[config.mk]
export PLATFORM = ihp-sg13g2
export DESIGN_NAME = buffer_seq_ctrl_flat
export DESIGN_NICKNAME = d
export VERILOG_FILES = /design/src/rtl/buffer_seq_ctrl_if.sv /design/src/rtl/buffer_seq_ctrl.sv /design/src/flat_wrapper.sv
export SDC_FILE = /design/constraint.sdc
export NUM_CORES = 1
export LEC_CHECK = 0
export BUFFER_PORTS_ARGS = -buffer_cell sg13g2_buf_2
export CORE_MARGIN = 25
export CORE_UTILIZATION = 58
export CTS_CLUSTER_DIAMETER = 150
export DETAILED_ROUTE_END_ITERATION = 10
export PLACE_DENSITY = 0.88
export SETUP_SLACK_MARGIN = 0.05
export SYNTH_ARGS = -nofsm -noshare
export SYNTH_HDL_FRONTEND = slang
export SYNTH_SLANG_ARGS = --single-unit
export TNS_END_PERCENT = 1
[constraint.sdc]
create_clock -name clk -period 3.1 [get_ports clk]
set_clock_uncertainty 0.2 [all_clocks]
set_input_delay 0 -clock clk [delete_from_list [all_inputs] [get_ports clk]]
set_output_delay 0 -clock clk [all_outputs]
set_load 0.1 [all_outputs]
[src/rtl/buffer_seq_ctrl_if.sv]
// Control and status bundle between the layer-pass sequencer, its requester
// and the tapped delay buffer it steers.
interface buffer_seq_ctrl_if #(parameter int CNT_W = 16);
  logic             start;
  logic [2:0]       layer;
  logic [CNT_W-1:0] num_samples;
  logic             abort;
  logic [1:0]       s5;
  logic [1:0]       s6;
  logic             feed_en;
  logic             out_valid;
  logic             busy;
  logic             done;
  logic             err;

  modport master (
    output start, layer, num_samples, abort,
    input  s5, s6, feed_en, out_valid, busy, done, err
  );

  modport slave (
    input  start, layer, num_samples, abort,
    output s5, s6, feed_en, out_valid, busy, done, err
  );
endinterface

[src/rtl/buffer_seq_ctrl.sv]
// Sequencer for one layer pass through a tapped delay buffer: selects the tap,
// gates sample feeding and flags the window where delayed samples are valid.
module buffer_seq_ctrl #(
  parameter int CNT_W = 16
) (
  input  logic             clk,
  input  logic             rst,
  buffer_seq_ctrl_if.slave bus
);
  localparam int CW = CNT_W + 1;

  typedef enum logic [1:0] {IDLE, RUN, FINISH} state_t;

  typedef struct packed {
    logic       legal;
    logic [1:0] s5;
    logic [1:0] s6;
    logic [5:0] lat;
  } layer_cfg_t;

  // LAT is the tap index plus three: shift stage, tap register, output register.
  function automatic layer_cfg_t decode_layer(input logic [2:0] code);
    layer_cfg_t cfg;
    cfg = '{legal: 1'b1, s5: 2'b00, s6: 2'b00, lat: 6'd0};
    case (code)
      3'd0:    begin cfg.s5 = 2'b00; cfg.s6 = 2'b00; cfg.lat = 6'd23; end
      3'd1:    begin cfg.s5 = 2'b01; cfg.s6 = 2'b00; cfg.lat = 6'd38; end
      3'd2:    begin cfg.s5 = 2'b10; cfg.s6 = 2'b00; cfg.lat = 6'd56; end
      3'd3:    begin cfg.s5 = 2'b00; cfg.s6 = 2'b01; cfg.lat = 6'd8;  end
      3'd4:    begin cfg.s5 = 2'b00; cfg.s6 = 2'b10; cfg.lat = 6'd20; end
      3'd5:    begin cfg.s5 = 2'b00; cfg.s6 = 2'b11; cfg.lat = 6'd23; end
      default: cfg.legal = 1'b0;
    endcase
    return cfg;
  endfunction

  state_t        state_q, state_d;
  logic [CW-1:0] cyc_q, cyc_d;
  logic [CW-1:0] n_q, n_d;
  logic [5:0]    lat_q, lat_d;
  logic [1:0]    s5_q, s5_d, s6_q, s6_d;
  logic          feed_en_q, feed_en_d;
  logic          out_valid_q, out_valid_d;
  logic          busy_q, busy_d;
  logic          done_q, done_d;
  logic          err_q, err_d;
  layer_cfg_t    cfg;
  logic [CW-1:0] last_cyc;
  logic [CW-1:0] win_lo, win_hi;

  assign cfg      = decode_layer(bus.layer);
  assign last_cyc = CW'(lat_q) + n_q - CW'(1);

  // NOTE: every signal written here gets a default first so no path leaves it
  // unassigned, which would otherwise infer a latch.
  always_comb begin
    state_d = state_q;
    cyc_d   = cyc_q;
    n_d     = n_q;
    lat_d   = lat_q;
    s5_d    = s5_q;
    s6_d    = s6_q;
    done_d  = 1'b0;
    err_d   = 1'b0;

    case (state_q)
      IDLE: begin
        // abort is deliberately not looked at here, so start wins when both are high.
        if (bus.start) begin
          if (!cfg.legal) begin
            err_d = 1'b1;
          end else begin
            s5_d = cfg.s5;
            s6_d = cfg.s6;
            if (bus.num_samples == '0) begin
              done_d = 1'b1;
            end else begin
              state_d = RUN;
              cyc_d   = '0;
              n_d     = CW'(bus.num_samples);
              lat_d   = cfg.lat;
            end
          end
        end
      end
      RUN: begin
        if (bus.abort) begin
          state_d = IDLE;
          cyc_d   = '0;
        end else if (cyc_q == last_cyc) begin
          state_d = FINISH;
          cyc_d   = '0;
          done_d  = 1'b1;
        end else begin
          cyc_d = cyc_q + CW'(1);
        end
      end
      FINISH: begin
        state_d = IDLE;
        cyc_d   = '0;
      end
      default: begin
        state_d = IDLE;
        cyc_d   = '0;
      end
    endcase
  end

  // Outputs are registered, so they are decoded from the next-state values.
  assign win_lo = CW'(lat_d);
  assign win_hi = CW'(lat_d) + n_d;

  always_comb begin
    feed_en_d   = (state_d == RUN) && (cyc_d < n_d);
    out_valid_d = (state_d == RUN) && (cyc_d >= win_lo) && (cyc_d < win_hi);
    busy_d      = (state_d != IDLE);
  end

  // NOTE: sequential state uses non-blocking assignments so every register
  // samples the pre-edge values regardless of statement order.
  always_ff @(posedge clk or negedge rst) begin
    if (!rst) begin
      state_q     <= IDLE;
      cyc_q       <= '0;
      n_q         <= '0;
      lat_q       <= '0;
      s5_q        <= 2'b00;
      s6_q        <= 2'b00;
      feed_en_q   <= 1'b0;
      out_valid_q <= 1'b0;
      busy_q      <= 1'b0;
      done_q      <= 1'b0;
      err_q       <= 1'b0;
    end else begin
      state_q     <= state_d;
      cyc_q       <= cyc_d;
      n_q         <= n_d;
      lat_q       <= lat_d;
      s5_q        <= s5_d;
      s6_q        <= s6_d;
      feed_en_q   <= feed_en_d;
      out_valid_q <= out_valid_d;
      busy_q      <= busy_d;
      done_q      <= done_d;
      err_q       <= err_d;
    end
  end

  assign bus.s5        = s5_q;
  assign bus.s6        = s6_q;
  assign bus.feed_en   = feed_en_q;
  assign bus.out_valid = out_valid_q;
  assign bus.busy      = busy_q;
  assign bus.done      = done_q;
  assign bus.err       = err_q;
endmodule

[src/flat_wrapper.sv]
// flat-port wrapper written by rule: the top's interface ports become plain ports
module buffer_seq_ctrl_flat 
#(
  parameter int CNT_W = 16
)
  (clk, rst, bus_start, bus_layer, bus_num_samples, bus_abort, bus_s5, bus_s6, bus_feed_en, bus_out_valid, bus_busy, bus_done, bus_err);
  buffer_seq_ctrl_if #(.CNT_W(CNT_W)) bus_i ();
  input  logic clk;
  input  logic rst;
  input wire logic [$bits(bus_i.start)-1:0] bus_start;
  input wire logic [$bits(bus_i.layer)-1:0] bus_layer;
  input wire logic [$bits(bus_i.num_samples)-1:0] bus_num_samples;
  input wire logic [$bits(bus_i.abort)-1:0] bus_abort;
  output wire logic [$bits(bus_i.s5)-1:0] bus_s5;
  output wire logic [$bits(bus_i.s6)-1:0] bus_s6;
  output wire logic [$bits(bus_i.feed_en)-1:0] bus_feed_en;
  output wire logic [$bits(bus_i.out_valid)-1:0] bus_out_valid;
  output wire logic [$bits(bus_i.busy)-1:0] bus_busy;
  output wire logic [$bits(bus_i.done)-1:0] bus_done;
  output wire logic [$bits(bus_i.err)-1:0] bus_err;
  assign bus_i.start = bus_start;
  assign bus_i.layer = bus_layer;
  assign bus_i.num_samples = bus_num_samples;
  assign bus_i.abort = bus_abort;
  assign bus_s5 = bus_i.s5;
  assign bus_s6 = bus_i.s6;
  assign bus_feed_en = bus_i.feed_en;
  assign bus_out_valid = bus_i.out_valid;
  assign bus_busy = bus_i.busy;
  assign bus_done = bus_i.done;
  assign bus_err = bus_i.err;
  buffer_seq_ctrl #(.CNT_W(CNT_W)) u_core (.clk(clk), .rst(rst), .bus(bus_i));
endmodule
[ihp-sg13g2_excerpts/config.mk]
# Some lines of ihp-sg13g2/config.mk
# A value set with ?= is a default, which the design's own settings replace.
export DONT_USE_CELLS += \
sg13g2_lgcp_1 \
sg13g2_sighold \
sg13g2_slgcp_1 \
sg13g2_dfrbp_2
export IO_PLACER_V ?= Metal2
export IO_PLACER_H ?= Metal3
export MIN_ROUTING_LAYER    ?= Metal2
export MAX_ROUTING_LAYER    ?= Metal5
[ihp-sg13g2_excerpts/tech.lef]
# Some lines of ihp-sg13g2/lef/sg13g2_tech.lef
LAYER Metal2
  TYPE ROUTING ;
  DIRECTION VERTICAL ;
  PITCH 0.48 ;
  WIDTH 0.20 ;
END Metal2
LAYER Metal3
  TYPE ROUTING ;
  DIRECTION HORIZONTAL ;
  PITCH 0.42 ;
  WIDTH 0.20 ;
END Metal3
LAYER Metal4
  TYPE ROUTING ;
  DIRECTION VERTICAL ;
  PITCH 0.48 ;
  WIDTH 0.20 ;
END Metal4
LAYER Metal5
  TYPE ROUTING ;
  DIRECTION HORIZONTAL ;
  PITCH 0.42 ;
  WIDTH 0.20 ;
END Metal5
# Some lines of ihp-sg13g2/lef/sg13g2_stdcell.lef
SITE CoreSite
  CLASS CORE ;
  SIZE 0.48 BY 3.78 ;
END CoreSite
[ihp-sg13g2_excerpts/setRC.tcl]
# Some lines of ihp-sg13g2/setRC.tcl
# kohm/um and pF/um, for estimates until the routed wires are extracted.
set_layer_rc -layer Metal2 -resistance 2.53519E-03 -capacitance 1.69121E-04
set_layer_rc -layer Metal3 -resistance 1.54329E-03 -capacitance 1.82832E-04
set_layer_rc -layer Metal4 -resistance 6.31424E-04 -capacitance 1.66454E-04
set_layer_rc -layer Metal5 -resistance 6.84051E-04 -capacitance 8.57431E-05
set_wire_rc -signal -resistance 2.07259E-03 -capacitance 1.73072E-04
set_wire_rc -clock -resistance 2.48603E-03 -capacitance 1.44812E-04
[ihp-sg13g2_excerpts/cells.lib]
/* Parts of the Liberty data used for synthesis and timing (excerpt, values as in the source). It
   holds, for a selection of cell families, the type with the most total area after synthesis of the
   first run. Some cells of the worst setup path after synthesis of the first run are included. Some
   of that path's arcs have their delay table, in full. Where several tables fit an arc's edges, the
   slowest sets its delay; tables that set no delay on this path are left out. Further tables are
   examples, with their first few index points only. Everything else is left out. */
/* ihp-sg13g2/lib/sg13g2_stdcell_typ_1p20V_25C.lib */
library (sg13g2_stdcell_typ_1p20V_25C) {
  delay_model : table_lookup;
  capacitive_load_unit (1,pf);
  leakage_power_unit : "1pW";
  time_unit : "1ns";
  voltage_unit : "1V";
  nom_temperature : 25;
  nom_voltage : 1.2;
  operating_conditions (sg13g2_stdcell_typ_1p20V_25C) {
    process : 1;
    temperature : 25;
    voltage : 1.2;
  }
  power_lut_template (POWER_7x7ds1) {
    variable_1 : input_transition_time;
    variable_2 : total_output_net_capacitance;
  }
  lu_table_template (TIMING_DELAY_7x7ds1) {
    variable_1 : input_net_transition;
    variable_2 : total_output_net_capacitance;
  }
  power_lut_template (passive_POWER_7x1ds1) {
    variable_1 : input_transition_time;
  }
  cell (sg13g2_a21oi_1) {
    area : 9.072;
    cell_leakage_power : 114.477;
    pin (Y) {
      direction : "output";
      function : "!((A1*A2)+B1)";
      internal_power () {
        related_pin : "B1";
        rise_power (POWER_7x7ds1) {
          index_1 ("0.0186, 0.0966, 0.174");
          index_2 ("0.001, 0.0234");
          values ( \
            "0.00220478, 0.00264468", \
            "0.00214634, 0.00240001", \
            "0.00229774, 0.00232475" \
          );
        }
      }
    }
    pin (A1) {
      direction : "input";
      capacitance : 0.00301392;
    }
    pin (A2) {
      direction : "input";
      capacitance : 0.00304949;
    }
    pin (B1) {
      direction : "input";
      capacitance : 0.00287829;
    }
  }
  cell (sg13g2_a221oi_1) {
    area : 14.5152;
    pin (Y) {
      direction : "output";
      function : "!((A1*A2)+(B1*B2)+C1)";
      timing () {
        related_pin : "B1";
        timing_sense : negative_unate;
        timing_type : combinational;
        when : "(A1 * !A2 * B2 * !C1)";
        cell_rise (TIMING_DELAY_7x7ds1) {
          index_1 ("0.0186, 0.0966, 0.174, 0.3294, 0.6408, 1.263, 2.5074");
          index_2 ("0.001, 0.0234, 0.039, 0.0648, 0.108, 0.18, 0.3");
          values ( \
            "0.0954356, 0.296232, 0.433787, 0.660945, 1.04095, 1.67418, 2.72955", \
            "0.122105, 0.32595, 0.464102, 0.691878, 1.0722, 1.70558, 2.76193", \
            "0.141586, 0.351917, 0.490416, 0.718543, 1.0994, 1.73289, 2.78956", \
            "0.169938, 0.40228, 0.54362, 0.772564, 1.15366, 1.78748, 2.84372", \
            "0.207464, 0.48954, 0.64349, 0.881386, 1.26593, 1.90095, 2.95675", \
            "0.254606, 0.618826, 0.801697, 1.06937, 1.4767, 2.12261, 3.17955", \
            "0.323366, 0.80188, 1.03714, 1.36095, 1.83484, 2.5348, 3.6255" \
          );
        }
      }
    }
    pin (A1) {
      direction : "input";
      capacitance : 0.00296655;
    }
    pin (A2) {
      direction : "input";
      capacitance : 0.00300247;
    }
    pin (B1) {
      direction : "input";
      capacitance : 0.00292453;
    }
    pin (B2) {
      direction : "input";
      capacitance : 0.00302059;
    }
    pin (C1) {
      direction : "input";
      capacitance : 0.0028559;
    }
  }
  cell (sg13g2_dfrbpq_1) {
    area : 48.9888;
    cell_leakage_power : 510.516;
    pin (Q) {
      direction : "output";
      function : "IQ";
    }
    pin (CLK) {
      direction : "input";
      capacitance : 0.00276968;
      internal_power () {
        rise_power (passive_POWER_7x1ds1) {
          index_1 ("0.0186, 0.0966");
          values ( \
            "0.0110468, 0.0106605" \
          );
        }
      }
    }
    pin (D) {
      direction : "input";
      capacitance : 0.00141962;
    }
    pin (RESET_B) {
      direction : "input";
      capacitance : 0.00508666;
    }
    ff (IQ,IQN) {
      clear : "RESET_B'";
      clocked_on : "CLK";
      next_state : "D";
    }
  }
  cell (sg13g2_nand3_1) {
    area : 9.072;
    pin (Y) {
      direction : "output";
      function : "!(A*B*C)";
      timing () {
        related_pin : "A";
        timing_sense : negative_unate;
        timing_type : combinational;
        cell_fall (TIMING_DELAY_7x7ds1) {
          index_1 ("0.0186, 0.0966, 0.174, 0.3294, 0.6408, 1.263, 2.5074");
          index_2 ("0.001, 0.0234, 0.039, 0.0648, 0.108, 0.18, 0.3");
          values ( \
            "0.0439296, 0.180243, 0.273306, 0.426913, 0.684112, 1.11264, 1.82685", \
            "0.0694206, 0.217081, 0.310674, 0.464647, 0.722055, 1.15111, 1.86538", \
            "0.0856332, 0.252329, 0.347774, 0.502035, 0.759518, 1.18809, 1.90242", \
            "0.108146, 0.311207, 0.416124, 0.575859, 0.834069, 1.2623, 1.97746", \
            "0.140848, 0.401689, 0.527262, 0.708536, 0.98259, 1.41476, 2.12781", \
            "0.187646, 0.531913, 0.692326, 0.915855, 1.23504, 1.70455, 2.43509", \
            "0.254861, 0.712685, 0.926169, 1.21319, 1.61689, 2.17871, 2.99382" \
          );
        }
      }
    }
    pin (A) {
      direction : "input";
      capacitance : 0.00287977;
    }
    pin (B) {
      direction : "input";
      capacitance : 0.00300949;
    }
    pin (C) {
      direction : "input";
      capacitance : 0.00297917;
    }
  }
  cell (sg13g2_o21ai_1) {
    area : 9.072;
    cell_leakage_power : 126.64;
    pin (Y) {
      direction : "output";
      function : "!((A1+A2)*B1)";
    }
    pin (A1) {
      direction : "input";
      capacitance : 0.00337155;
    }
    pin (A2) {
      direction : "input";
      capacitance : 0.0033406;
    }
    pin (B1) {
      direction : "input";
      capacitance : 0.00320963;
    }
  }
}
### Word level (Yosys, flattened, before mapping)

Index checks and enable logic that the tools add are counted.

| word-level totals | value |
|---|---|
| flip-flop bits (word level) | 51 |
| output and inout port bits | 9 |
| input port bits | 23 |

| cells by class | value |
|---|---|
| reduce and logical (&&, ||, !) cells | 9 |
| muxes and demuxes | 31 |
| add/sub/neg operators | 4 |
| $lt $le $gt $ge | 3 |
| eq/ne operators | 8 |

Operators with widths:

| operator | count |
|---|---|
| two-way mux 17 bit | 9 |
| case mux 10 bit (6 select lines) | 1 |
| adder 6 x 17 -> 17 bit | 2 |
| < comparator 17 bit | 2 |
| case mux 17 bit (2 select lines) | 1 |
| two-way mux 6 bit | 4 |
| adder 17 x 1 -> 17 bit (second input constant) | 1 |
| equality test 17 bit | 1 |
| >= comparator 17 x 6 -> 1 bit | 1 |
| subtractor 17 x 1 -> 17 bit (second input constant) | 1 |
| zero test 16 bit | 1 |
| two-way mux 2 bit | 5 |
| two-way mux 1 bit | 9 |
| equality test 3 x 2 -> 1 bit (second input constant) | 2 |
| equality test 3 bit (second input constant) | 2 |
| OR reduction 6 bit | 1 |
| equality test 2 x 1 -> 1 bit (second input constant) | 2 |
| case mux 2 bit (2 select lines) | 1 |
| equality test 3 x 1 -> 1 bit (second input constant) | 1 |
| logical AND 1 bit | 3 |
| zero test 3 bit | 1 |
| AND reduction 3 bit | 1 |
| zero test 2 bit | 1 |
| case mux 1 bit (2 select lines) | 1 |
| nonzero test 2 bit | 1 |

### Logic depth before layout (Yosys ltp)

Gate-level depths: netlist of the first run.

| logic depth | value |
|---|---|
| word-level depth | 9 |
| gate-level depth with buffers | 21 |
| depth with buffers taken out | 16 |

### Least setup slack after synthesis of the first run

Ideal clock, no wire load.

| timing path | value |
|---|---|
| kind | register to register |
| start | register u_core.lat_q[3] |
| end | register u_core.out_valid_q (netlist: u_core.bus.out_valid) |
| cell stages (with the launch flop) | 20 |
| data arrival time | 2675 ps |
| slack | 90 ps |
| buffers on the path | 3 |
| library setup time | 135 ps |
| cells stage by stage | dfrbpq_1 buf_16 xnor2_1 a221oi_1 nor4_2 nand3_1 a21o_1 a221oi_1 and4_1 buf_8 nand2_2 a22oi_1 buf_4 inv_2 a221oi_1 and4_1 nand3_1 a221oi_1 o21ai_1 nor4_2 |

| on the way | value |
|---|---|
| longest elaborated chain between the ends | 9 |
| elaborated cells on any way between the ends | 19 |
| those cells by class | add/sub: 3; order compare: 2; eq/ne: 2; mux: 10; reduce/logical: 2 |

Ends and longest elaborated chain:

| item | line | RTL |
|---|---|---|
| start: declaration | buffer_seq_ctrl.sv:40 | `logic [5:0] lat_q, lat_d;` |
| start signal: assignment | buffer_seq_ctrl.sv:138 | `lat_q <= lat_d;` |
| adder 6 x 17 -> 17 bit * | buffer_seq_ctrl.sv:52 | `assign last_cyc = CW'(lat_q) + n_q - CW'(1);` |
| subtractor 17 x 1 -> 17 bit * | buffer_seq_ctrl.sv:52 |  |
| equality test 17 bit * | buffer_seq_ctrl.sv:90 | `end else if (cyc_q == last_cyc) begin` |
| two-way mux 17 bit * | buffer_seq_ctrl.sv:90 |  |
| two-way mux 17 bit * | buffer_seq_ctrl.sv:87 | `if (bus.abort) begin` |
| case mux 17 bit (2 select lines) * | buffer_seq_ctrl.sv:66 | `case (state_q)` |
| via u_core.cyc_d[7] | buffer_seq_ctrl.sv:38 | `logic [CW-1:0] cyc_q, cyc_d;` |
| >= comparator 17 x 6 -> 1 bit | buffer_seq_ctrl.sv:115 | `out_valid_d = (state_d == RUN) && (cyc_d >= win_lo) && (cyc_d < win_hi);` |
| logical AND 1 bit | buffer_seq_ctrl.sv:115 |  |
| logical AND 1 bit * | buffer_seq_ctrl.sv:115 |  |
| via u_core.out_valid_d | buffer_seq_ctrl.sv:43 | `logic out_valid_q, out_valid_d;` |
| end signal: assignment | buffer_seq_ctrl.sv:142 | `out_valid_q <= out_valid_d;` |
| end: declaration | buffer_seq_ctrl.sv:43 |  |

Mark *: on every way through the listed nets, which the timed path passes. The rest lies on a longest branch.
A chain may end at the register's enable or synchronous reset.

### Worst setup path in the final report of the first run

| timing path | value |
|---|---|
| start | register u_core.lat_q[2] |
| end | register u_core.feed_en_q (netlist: u_core.bus.feed_en) |

| on the way | value |
|---|---|
| longest elaborated chain between the ends | 8 |
| elaborated cells on any way between the ends | 12 |
| those cells by class | add/sub: 2; order compare: 1; eq/ne: 2; mux: 6; reduce/logical: 1 |

Ends and longest elaborated chain:

| item | line | RTL |
|---|---|---|
| adder 6 x 17 -> 17 bit * | buffer_seq_ctrl.sv:52 |  |
| subtractor 17 x 1 -> 17 bit * | buffer_seq_ctrl.sv:52 |  |
| equality test 17 bit * | buffer_seq_ctrl.sv:90 |  |
| two-way mux 17 bit or two-way mux 2 bit (tied branches) | buffer_seq_ctrl.sv:90 |  |
| two-way mux 17 bit or two-way mux 2 bit (tied branches) | buffer_seq_ctrl.sv:87 |  |
| case mux 17 bit (2 select lines) or case mux 2 bit (2 select lines) (tied branches) | buffer_seq_ctrl.sv:66 |  |
| < comparator 17 bit or equality test 2 x 1 -> 1 bit (tied branches) | buffer_seq_ctrl.sv:114 | `feed_en_d = (state_d == RUN) && (cyc_d < n_d);` |
| logical AND 1 bit * | buffer_seq_ctrl.sv:114 |  |
| via u_core.feed_en_d | buffer_seq_ctrl.sv:42 | `logic feed_en_q, feed_en_d;` |
| end signal: assignment | buffer_seq_ctrl.sv:141 | `feed_en_q <= feed_en_d;` |
| end: declaration | buffer_seq_ctrl.sv:42 |  |

Marks and branches as above.

### Cells and area after synthesis of the first run, for the excerpt's cell types

Cells by type:

| cell | count | total area (µm²) |
|---|---|---|
| dfrbpq_1 | 51 | 2498.4 |
| a21oi_1 | 75 | 680.4 |
| a221oi_1 | 42 | 609.6 |
| o21ai_1 | 65 | 589.7 |
| nand3_1 | 46 | 417.3 |
| other types (33) | 647 | 6390.8 |
| all cells | 926 | 11186.3 |

### Worst setup path after synthesis of the first run, arc by arc

Ideal clock, no wire load.

| launch | value |
|---|---|
| kind | register to register |
| launch clock arrival | 0.0000 ns |

Arc by arc:

| cell | arc | transitions | input slew (ns) | fanout | load capacitance (pF) | cell delay (ns) |
|---|---|---|---|---|---|---|
| dfrbpq_1 | CLK to Q | rise to rise | 0.0000 | 1 | 0.0173 | 0.1948 |
| buf_16 | A to X | rise to rise | 0.0798 | 8 | 0.0291 | 0.0912 |
| xnor2_1 | A to Y | rise to rise | 0.0241 | 4 | 0.0140 | 0.1332 |
| a221oi_1 | B1 to Y | rise to fall | 0.1444 | 3 | 0.0113 | 0.1432 |
| nor4_2 | B to Y | fall to rise | 0.1198 | 9 | 0.0267 | 0.2923 |
| nand3_1 | C to Y | rise to fall | 0.2825 | 3 | 0.0085 | 0.1719 |
| a21o_1 | A1 to X | fall to fall | 0.1160 | 2 | 0.0060 | 0.1413 |
| a221oi_1 | B1 to Y | fall to rise | 0.0370 | 2 | 0.0056 | 0.1435 |
| and4_1 | B to X | rise to rise | 0.1400 | 1 | 0.0087 | 0.1993 |
| buf_8 | A to X | rise to rise | 0.0620 | 4 | 0.0209 | 0.0848 |
| nand2_2 | B to Y | rise to fall | 0.0259 | 4 | 0.0172 | 0.0715 |
| a22oi_1 | B1 to Y | fall to rise | 0.0643 | 1 | 0.0039 | 0.0922 |
| buf_4 | A to X | rise to rise | 0.0785 | 5 | 0.0176 | 0.1166 |
| inv_2 | A to Y | rise to fall | 0.0372 | 3 | 0.0074 | 0.0300 |
| a221oi_1 | A1 to Y | fall to rise | 0.0208 | 1 | 0.0026 | 0.1215 |
| and4_1 | D to X | rise to rise | 0.1044 | 1 | 0.0029 | 0.1768 |
| nand3_1 | A to Y | rise to fall | 0.0389 | 1 | 0.0030 | 0.0630 |
| a221oi_1 | A1 to Y | fall to rise | 0.0533 | 2 | 0.0065 | 0.1686 |
| o21ai_1 | A1 to Y | rise to fall | 0.1537 | 1 | 0.0058 | 0.1099 |
| nor4_2 | A to Y | fall to rise | 0.0682 | 1 | 0.0014 | 0.1298 |

| at the end point | value |
|---|---|
| data arrival time | 2.6754 ns |
| required time | 2.7654 ns |
| slack | 0.0899 ns |

==> results of run 1 <==
-- cell usage after synthesis, types with 15 or more instances --
cell | n | share of area
nand2_1 | 69 | 0.045
nor2_1 | 80 | 0.052
nand3b_1 | 15 | 0.017
xor2_1 | 16 | 0.021
xnor2_1 | 38 | 0.049
inv_1 | 61 | 0.030
nand2b_1 | 21 | 0.017
nor4_1 | 28 | 0.027
and3_1 | 16 | 0.018
and2_1 | 27 | 0.022
nand3_1 | 46 | 0.037
a22oi_1 | 35 | 0.034
dfrbpq_1 | 51 | 0.22
buf_1 | 63 | 0.041
a21oi_1 | 75 | 0.061
buf_2 | 17 | 0.014
a21o_1 | 19 | 0.022
nor3_1 | 27 | 0.022
o21ai_1 | 65 | 0.053
a221oi_1 | 42 | 0.054
-- worst register-to-register path: stages (launching register included) --
cell	delay, ps
dfrbpq_2	210
xnor2_1	110
a221oi_1	180
buf_1	110
nor4_2	40
buf_2	110
o21ai_1	190
xor2_1	180
a221oi_1	210
buf_1	120
buf_1	70
buf_1	70
buf_1	60
nand4_1	180
buf_1	140
nor4_1	160
nor4_1	100
or3_1	150
a221oi_1	170
nor4_2	90
nor3_2	100
or4_1	110
a221oi_1	80
-- sequential cells by signal, indices dropped and copies added (netlist names) --
signal	cells
u_core.bus.s6	2
u_core.lat_q	6
u_core.bus.err	1
u_core.n_q	17
u_core.bus.busy	1
u_core.bus.s5	2
u_core.bus.feed_en	1
u_core.bus.done	1
u_core.cyc_q	17
u_core.state_q	2
u_core.bus.out_valid	1
-- stage by stage --
stage          area [µm²]  cells
3_5_place_dp        11800   1023
4_1_cts             12500   1077
5_1_grt             12600   1079
2_1_floorplan       11200    926
6_report            12600   1079
3_3_place_gp        11800   1023
-- routing by layer --
layer / part of all wire / routed length (µm) / up-vias / GRT usage
Metal1: - / - / 3603 / -
Metal2: 0.44 / 13200 / 3482 / 0.268
Metal3: 0.41 / 12300 / 650 / 0.164
Metal4: 0.14 / 4030 / 37 / 0.0178
Metal5: 0.0077 / 228 / - / 0
-- final cells by class --
type	count	area [µm²]	share of cell area
repair buffers	237	2120	0.169
inverters	65	361	0.0287
flip-flops and latches	51	2510	0.200
clock inverters	5	27.2	0.00217
multi-input cells	712	7410	0.590
clock buffers	9	131	0.0104
-- repair_timing --
item	CTS	global route
resized for setup	16	6
setup buffers	20	2
endpoints found under the hold margin	21	0
hold buffers	20	0
endpoints found under the setup margin	2	2
pin swaps	20	6
-- worst max-delay path by stage --
stage	slack, ps	depth (start not counted)	end	from
final	-210	22	u_core.bus.feed_en	u_core.lat_q[2]
after global routing	-310	21	u_core.bus.feed_en	u_core.lat_q[2]
after CTS	40	20	u_core.bus.out_valid	u_core.lat_q[2]
after detailed placement	-120	19	u_core.bus.out_valid	bus_num_samples[13]
after global placement	-120	19	u_core.bus.out_valid	bus_num_samples[13]
after floorplan	90	19	u_core.bus.out_valid	u_core.lat_q[3]
-- power groups by stage --
stage	combinational, W	clock, W	sequential (W)
floorplan	0.000990	0	0.00109
global placement	0.00133	0	0.00106
detailed placement	0.00137	0	0.00106
CTS	0.00144	0.000271	0.00105
global route	0.00162	0.000297	0.00106
finish	0.00150	0.000279	0.00106
-- cell families after synthesis --
family | synth area share
AO/OA/AOI/OAI | 0.227
XOR/XNOR | 0.0701
buffers and inverters | 0.118
flip-flops | 0.223
multiplexers | 0.0211
AND/OR/NAND/NOR | 0.340
==> impl_metrics.toml, run 1 <==
[pwr]
pwr_density_cell_mw_per_mm2 = 225
vdd_drop_max_uv = 9390
internal_power_w = 0.00170
power.clock.fraction = 0.098
seqPwrFrac = 0.373
swShare = 0.399
combinationalPowerShare = 0.529
p_leak_nw = 465
p_switching_w = 0.00113
total_power_w = 0.00283

[floorplanning]
io_pins = 32
initial_core_util = 0.595
tapCellCount = 0
die_y_um = 189
die_x_um = 189
rows = 36
die-area_mm2 = 0.0357
coreArea_mm2 = 0.0188

[clock_tree]
clk_pin_slew_ps = 70
cts_inserted_buffers = 9
cts_root_buffer = "buf_4"
clk_latency_ps = 260
clock_path_buffers = 2
cts-htree-levels = 3
cts_tree = "done"
clock_sinks = 51

[synthesis]
syn_nets = 949
seq_area_frac_synth = 0.223
avgSynthCellArea_um2 = 12.1
synth_ff_type = "dfrbpq_1"
synth_cells = 926
syn-cell-area_mm2 = 0.0112
synth_cell_types = 38
synth-seq-cells = 51
yosys_warnings = 1

[route]
viasPerCell = 7.20
drt-initial-drc-count = 897
routed_wl_mm = 29.7
wl_per_cell_um = 27.5
first_pass_iters = 5
drc = 0
vias = 7772
antenna_left = 0

[final_layout]
fillCellCount = 933
drive_gt1_frac = 0.0927
layout_common_cells = "buf_1, nor2_1, a21oi_1, nand2_1, inv_1"
diodes = 0
syn2layout_area_growth_pct = 12.3
final_nets = 1099
final_common_cell = "buf_1"
utilization = 0.668

[worst_hold_path]
hp-start = "bus_num_samples[4]"
min_delay_path_depth = 4
whs_endpoint = "u_core.n_q[4]"
hp-class = "primary input to register"

[placement]
dp_hpwl_mm = 22.6
portBuffers = 31
gp_congestion = 0.570
pre_cts_slack_ps = -119

[worst_setup_path]
crit_chain = "xnor2_1 -> a221oi_1 -> buf_1 -> nor4_2 -> buf_2 -> o21ai_1 -> xor2_1 -> a221oi_1 -> buf_1 -> buf_1 -> buf_1 -> buf_1 -> nand4_1 -> buf_1 -> nor4_1 -> nor4_1 -> or3_1 -> a221oi_1 -> nor4_2 -> nor3_2 -> or4_1 -> a221oi_1"
critical_path.most_common_cell = "buf_1"
r2r-start = "u_core.lat_q[2]"
required_ps = 3020
rr_endpoint = "u_core.bus.feed_en"
cp.buffers_inverters = 7
critPathKind = "register to register"
setup.worst_path.end_class = "register"
startpoint_type = "register"
reg2reg_slack_ps = -210
cp_slowest_cell = "dfrbpq_2"
worstPathMaxFanout = 7
crit_arrival_ps = 3220
reg2regPathDepth = 22
cp_top_family = "simple AND/OR/NAND/NOR gates"
slowest_delay_ps = 210

[job]
max_cap_violations = 0

[sta]
fmax_mhz = 303
relSlewSlack = 0.834
post-route-period-util = 1.07
worst_pin_slew_ps = 417
rsz0062_at_grt = "yes"
final.min_clock_period_ps = 3310
setup_ws_ps = -205
setup_viol = 2
hold_viol = 0
whs_ps = 33.5
drv_fanout = 0
tns_ps = -325
slew_violations = 0

[global_route]
grt_overflow = 0
grt_pass1_vias = 7241
grt_pass1_wl_mm = 46.2
grt_max_degree = 9
antenna_found_initial = 0
grt_use_total = 0.109

[outcome]
status = "finished, violations left"
violations = "setup timing"
No activity file was read; power rests on OpenSTA's default activity.
==> inputs of run 2 (changes only) <==
--- a/config.mk
+++ b/config.mk
@@ -6,8 +6,10 @@
 export NUM_CORES = 1
 export LEC_CHECK = 0
 export BUFFER_PORTS_ARGS = -buffer_cell sg13g2_buf_2
+export CELL_PAD_IN_SITES_DETAIL_PLACEMENT = 1
+export CELL_PAD_IN_SITES_GLOBAL_PLACEMENT = 1
 export CORE_MARGIN = 25
-export CORE_UTILIZATION = 58
+export CORE_UTILIZATION = 44
 export CTS_CLUSTER_DIAMETER = 150
 export DETAILED_ROUTE_END_ITERATION = 10
 export PLACE_DENSITY = 0.88
==> run 2 against run 1 <==
Effect of this change:
- the run still ends with setup timing unresolved
- design area up 1.9%
- clock power up 55%
- hold slack gained 3.8 ps
- setup slack worse by 220 ps
- power grew 12%
- combinational power grew 11%
- sequential power barely moved
- non-clock buffer count up 21
- wire length grew 38%
- core utilization shrank 15 points
- critical endpoint is now u_core.bus.out_valid
- largest cell class unchanged
==> impl_metrics.toml, run 2 (synthesis results as in run 1) <==
[floorplanning]
initial_core_util = 0.454
die-area_mm2 = 0.0439
io_pins = 32
coreArea_mm2 = 0.0246
die_y_um = 209
rows = 41
tapCellCount = 0
die_x_um = 209

[sta]
fmax_mhz = 284
relSlewSlack = 0.819
drv_fanout = 0
setup_viol = 2
rsz0062_at_grt = "yes"
slew_violations = 0
post-route-period-util = 1.14
setup_ws_ps = -425
final.min_clock_period_ps = 3520
worst_pin_slew_ps = 453
hold_viol = 0

[final_layout]
fillCellCount = 1906
drive_gt1_frac = 0.105
final_common_cell = "buf_1"
reg_top3 = "u_core.cyc_q (17), u_core.n_q (17), u_core.lat_q (6)"
instances_no_fill = 1100
layout_common_cells = "buf_1, nor2_1, a21oi_1, nand2_1, inv_1"
final_nets = 1120
syn2layout_area_growth_pct = 14.4
finalInstanceArea_mm2 = 0.0128
diodes = 0

[worst_setup_path]
setup.worst_path.end_class = "register"
worstPathMaxFanout = 5
cp_slowest_cell = "and4_2"
critPathKind = "register to register"
startpoint_type = "register"
critical_path.most_common_cell = "a21oi_1"
slowest_delay_ps = 290
cp.buffers_inverters = 5
cp_top_family = "compound AO/OA/AOI/OAI gates"
crit_chain = "o21ai_1 -> buf_1 -> a21oi_1 -> a21oi_1 -> buf_2 -> nand3_1 -> a21o_1 -> a221oi_1 -> and4_2 -> nand2_2 -> buf_4 -> buf_2 -> buf_2 -> a221oi_1 -> nor2_1 -> o21ai_1 -> a21oi_1 -> nand2b_1 -> a21oi_1 -> nor4_2"
crit_arrival_ps = 3390
required_ps = 2970

[global_route]
grt_pass1_wl_mm = 58.7
antenna_found_initial = 0
grt_use_total = 0.114
grt_max_degree = 9
grt_pass1_vias = 7958
grt_overflow = 0

[route]
routed-wl-metal3_mm = 16.0
wl_metal2_mm = 18.9
viasPerCell = 7.81
routed_wl_mm = 40.9
routed-wl-metal4_mm = 5.91
antenna_left = 0
routed.top_layer = "Metal5"
drc = 0
vias = 8596
first_pass_iters = 5
drt-initial-drc-count = 1059
wl_per_cell_um = 37.2

[clock_tree]
clock_path_buffers = 2
clock_sinks = 51
cts_inserted_buffers = 9
cts-htree-levels = 3
cts_root_buffer = "buf_8"
clk_latency_ps = 190
clk_pin_slew_ps = 40
cts_tree = "done"

[pwr]
p_leak_nw = 661
total_power_w = 0.00318
pwr_density_cell_mw_per_mm2 = 249
vdd_drop_max_uv = 7240

[outcome]
violations = "setup timing"
status = "finished, violations left"

[placement]
gp_congestion = 0.510
portBuffers = 31
dp_hpwl_mm = 26.5
placedCellCount = 1036
dpl-instance-area_mm2 = 0.0119

[worst_hold_path]
hp-class = "primary input to register"

[job]
max_cap_violations = 0
## run 2: path summary, 6_finish.rpt
path | from | endpoint | slack, ps | depth (start not counted)
min | bus_layer[2] | u_core.bus.s6[1] | 40 | 4
max in group asynchronous | rst | u_core.bus.busy | 1590 | 5
min in group asynchronous | rst | u_core.cyc_q[1] | 200 | 2
max | u_core.n_q[3] | u_core.bus.out_valid | -420 | 20
min reg2reg | u_core.n_q[16] | u_core.n_q[16] | 260 | 2
max reg2reg | u_core.n_q[3] | u_core.bus.out_valid | -420 | 20
## run 2: per-stage QoR
step / worst slack (ps) / util / setup TNS (ps) / hold slack (ps)
floorplan: 89.9 / - / 0 / -103
global placement: -73.3 / 0.483 / -122 / 34.6
detailed placement: -174 / 0.483 / -295 / 39.2
CTS: -48.6 / 0.511 / -90.7 / 1.41
global route: -525 / 0.520 / -987 / 30.3
finish: -425 / 0.520 / -760 / 37.3
## run 2: tightest hold or removal path, stage by stage
cell and delay (ps):
buf_2 80, buf_1 150, o21ai_1 130, inv_1 30
## run 2: final cells by class
| class | instances | area, µm² | area share |
|---|---|---|---|
| multi-input combinational | 712 | 7460 | 0.583 |
| sequential | 51 | 2510 | 0.196 |
| timing repair buffer | 258 | 2230 | 0.174 |
| inverter | 65 | 361 | 0.0282 |
| clock buffer | 9 | 212 | 0.0166 |
| clock inverter | 5 | 27.2 | 0.00213 |
## run 2: power breakdown
group	total, W	internal, W	switching, W
logic	0.00167	0.000613	0.00106
registers	0.00108	0.00100	0.0000765
clock network	0.000433	0.000220	0.000212
## run 2: timing repair
| item | in CTS | in global routing |
|---|---|---|
| gates resized for setup | 21 | 14 |
| hold buffers | 12 | 0 |
| endpoints found under the setup margin | 2 | 2 |
| pin swaps | 30 | 23 |
| endpoints found under the hold margin | 10 | 0 |
| setup buffers | 21 | 17 |
## run 2: routing by layer
| metal | up-vias | global-route usage |
|---|---|---|
| Metal5 | - | 0 |
| Metal4 | 19 | 0.0187 |
| Metal3 | 818 | 0.159 |
| Metal2 | 4100 | 0.294 |
| Metal1 | 3659 | - |
==> inputs of run 3 (changes only) <==
--- a/config.mk
+++ b/config.mk
@@ -8,6 +8,7 @@
 export BUFFER_PORTS_ARGS = -buffer_cell sg13g2_buf_2
 export CELL_PAD_IN_SITES_DETAIL_PLACEMENT = 1
 export CELL_PAD_IN_SITES_GLOBAL_PLACEMENT = 1
+export CORE_ASPECT_RATIO = 1.4
 export CORE_MARGIN = 25
 export CORE_UTILIZATION = 44
 export CTS_CLUSTER_DIAMETER = 150
==> constraint.sdc (replaced) <==
create_clock -name clk -period 3.1 [get_ports clk]
set_clock_uncertainty 0.2 [all_clocks]
set_input_delay 0.465 -clock clk [delete_from_list [all_inputs] [get_ports clk]]
set_output_delay 0.465 -clock clk [all_outputs]
set_load 0.1 [all_outputs]
==> run 3 against run 2 <==
Effect of this change:
- the flow still finishes with violations (setup timing)
- combinational power up 14%
- hold slack better by 110 ps
- critical path depth down 1
- critical endpoint is now u_core.bus.feed_en
- highest routed layer unchanged
==> impl_metrics.toml, run 3 (synthesis results as in run 1) <==
[worst_setup_path]
required_ps = 2940
worstPathMaxFanout = 5
cp.buffers_inverters = 4
cp_top_family = "simple AND/OR/NAND/NOR gates"
setup.worst_path.end_class = "register"
critical_path.most_common_cell = "a221oi_1"
slowest_delay_ps = 290
cp_slowest_cell = "and4_2"
critPathKind = "register to register"
startpoint_type = "register"
crit_chain = "or3_1 -> buf_1 -> buf_1 -> nor3_2 -> nand2_1 -> o21ai_1 -> xor2_1 -> a221oi_1 -> and4_2 -> nand2_2 -> buf_8 -> buf_1 -> a221oi_1 -> nand2b_1 -> a221oi_1 -> nor4_2 -> nor3_2 -> or4_1 -> a221oi_1"
crit_arrival_ps = 3470

[route]
viasPerCell = 7.80
first_pass_iters = 4
wl_per_cell_um = 39.6
antenna_left = 0
drc = 0
routed.top_layer = "Metal5"
drt-initial-drc-count = 1244
vias = 9689
routed-wl-metal3_mm = 15.5
routed-wl-metal4_mm = 11.7
wl_metal2_mm = 21.9
routed_wl_mm = 49.2

[clock_tree]
cts-htree-levels = 3
clk_latency_ps = 190
cts_inserted_buffers = 9
clock_sinks = 51
cts_root_buffer = "buf_8"
clk_pin_slew_ps = 40
clock_path_buffers = 2
cts_tree = "done"
cts_hold_buf = 0

[placement]
portBuffers = 31
dp_hpwl_mm = 33.2
dpl-instance-area_mm2 = 0.0131
placedCellCount = 1184
gp_congestion = 0.513

[floorplanning]
die_y_um = 239
die_x_um = 185
coreArea_mm2 = 0.0248
tapCellCount = 0
die-area_mm2 = 0.0441
rows = 49
io_pins = 32
initial_core_util = 0.451

[sta]
relSlewSlack = 0.841
slew_violations = 0
hold_viol = 0
setup_ws_ps = -530
rsz0062_at_grt = "yes"
final.min_clock_period_ps = 3630
fmax_mhz = 276
worst_pin_slew_ps = 400
post-route-period-util = 1.17
drv_fanout = 0
setup_viol = 2

[final_layout]
syn2layout_area_growth_pct = 24.3
final_common_cell = "buf_1"
layout_common_cells = "buf_1, buf_2, nor2_1, a21oi_1, nand2_1"
reg_top3 = "u_core.cyc_q (17), u_core.n_q (17), u_core.lat_q (6)"
diodes = 0
drive_gt1_frac = 0.127
fillCellCount = 1966
instances_no_fill = 1242
finalInstanceArea_mm2 = 0.0139
final_nets = 1262

[job]
max_cap_violations = 0

[global_route]
grt_pass1_vias = 8629
grt_overflow = 0
grt_pass1_wl_mm = 65.7
grt_max_degree = 9
antenna_found_initial = 0
grt_use_total = 0.132

[pwr]
vdd_drop_max_uv = 5230
pwr_density_cell_mw_per_mm2 = 247
p_leak_nw = 585

[outcome]
violations = "setup timing"
status = "finished, violations left"

[worst_hold_path]
hp-class = "register to register"
-- run 3: cell count changes in the layout (fill, tap and decap cells not counted), moves of 3 or more --
cell and change:
buf_4 -3, dfrbpq_2 +3, dlygate4sd3_1 -12, buf_1 +121, dfrbpq_1 -3, buf_2 +29
nor2_1 -3, buf_8 +7, nor2_2 +3
-- run 3: worst min-delay path, stage by stage, from the launching register on --
cell and delay (ps):
dfrbpq_1 200, a22oi_1 80, inv_1 30
-- run 3: final cells by class --
cell class / count / area [µm²] / share of cell area
timing repair buffer: 400 / 3290 / 0.237
inverter: 65 / 361 / 0.0260
clock inverter: 5 / 27.2 / 0.00196
sequential: 51 / 2510 / 0.181
clock buffer: 9 / 212 / 0.0153
multi-input combinational: 712 / 7490 / 0.539
-- run 3: per-layer routing --
layer | global-route usage | vias up
Metal1 | - | 3942
Metal2 | 0.358 | 4581
Metal5 | 0 | -
Metal3 | 0.145 | 1126
Metal4 | 0.0553 | 40
-- run 3: final timing paths --
kind / endpoint / depth (start not counted) / slack, ps / from
min: u_core.bus.s5[1] / 2 / 150 / u_core.bus.s5[1]
max in group asynchronous: u_core.n_q[1] / 3 / 1680 / rst
min in group asynchronous: u_core.cyc_q[11] / 1 / 310 / rst
max reg2reg: u_core.bus.feed_en / 19 / -530 / u_core.lat_q[4]
min reg2reg: u_core.bus.s5[1] / 2 / 150 / u_core.bus.s5[1]
max: u_core.bus.feed_en / 19 / -530 / u_core.lat_q[4]
-- run 3: power breakdown --
group          internal (W)  switching (W)
sequential          0.00100      0.0000869
combinational      0.000706        0.00120
clock              0.000220       0.000218
total               0.00193        0.00151
-- run 3: per-stage QoR --
| step | TNS [ps] | utilization | setup slack, ps | hold slack (ps) | total power [W] |
|---|---|---|---|---|---|
| 2_1_floorplan | 0 | - | 57.6 | 159 | 0.00208 |
| 3_3_place_gp | -405 | 0.528 | -248 | 122 | 0.00258 |
| 3_5_place_dp | -834 | 0.528 | -456 | 132 | 0.00269 |
| 4_1_cts | -376 | 0.545 | -195 | 144 | 0.00315 |
| 5_1_grt | -1330 | 0.560 | -667 | 168 | 0.00357 |
| 6_report | -999 | 0.560 | -530 | 147 | 0.00344 |
-- run 3: repair_timing --
| item | 4_1_cts | 5_1_grt |
|---|---|---|
| pin swaps | 27 | 32 |
| cloned | 0 | 0 |
| setup buffers | 17 | 28 |
| setup endpoints to repair | 2 | 2 |
| resized for setup | 17 | 31 |
| endpoints found under the hold margin | 0 | 0 |
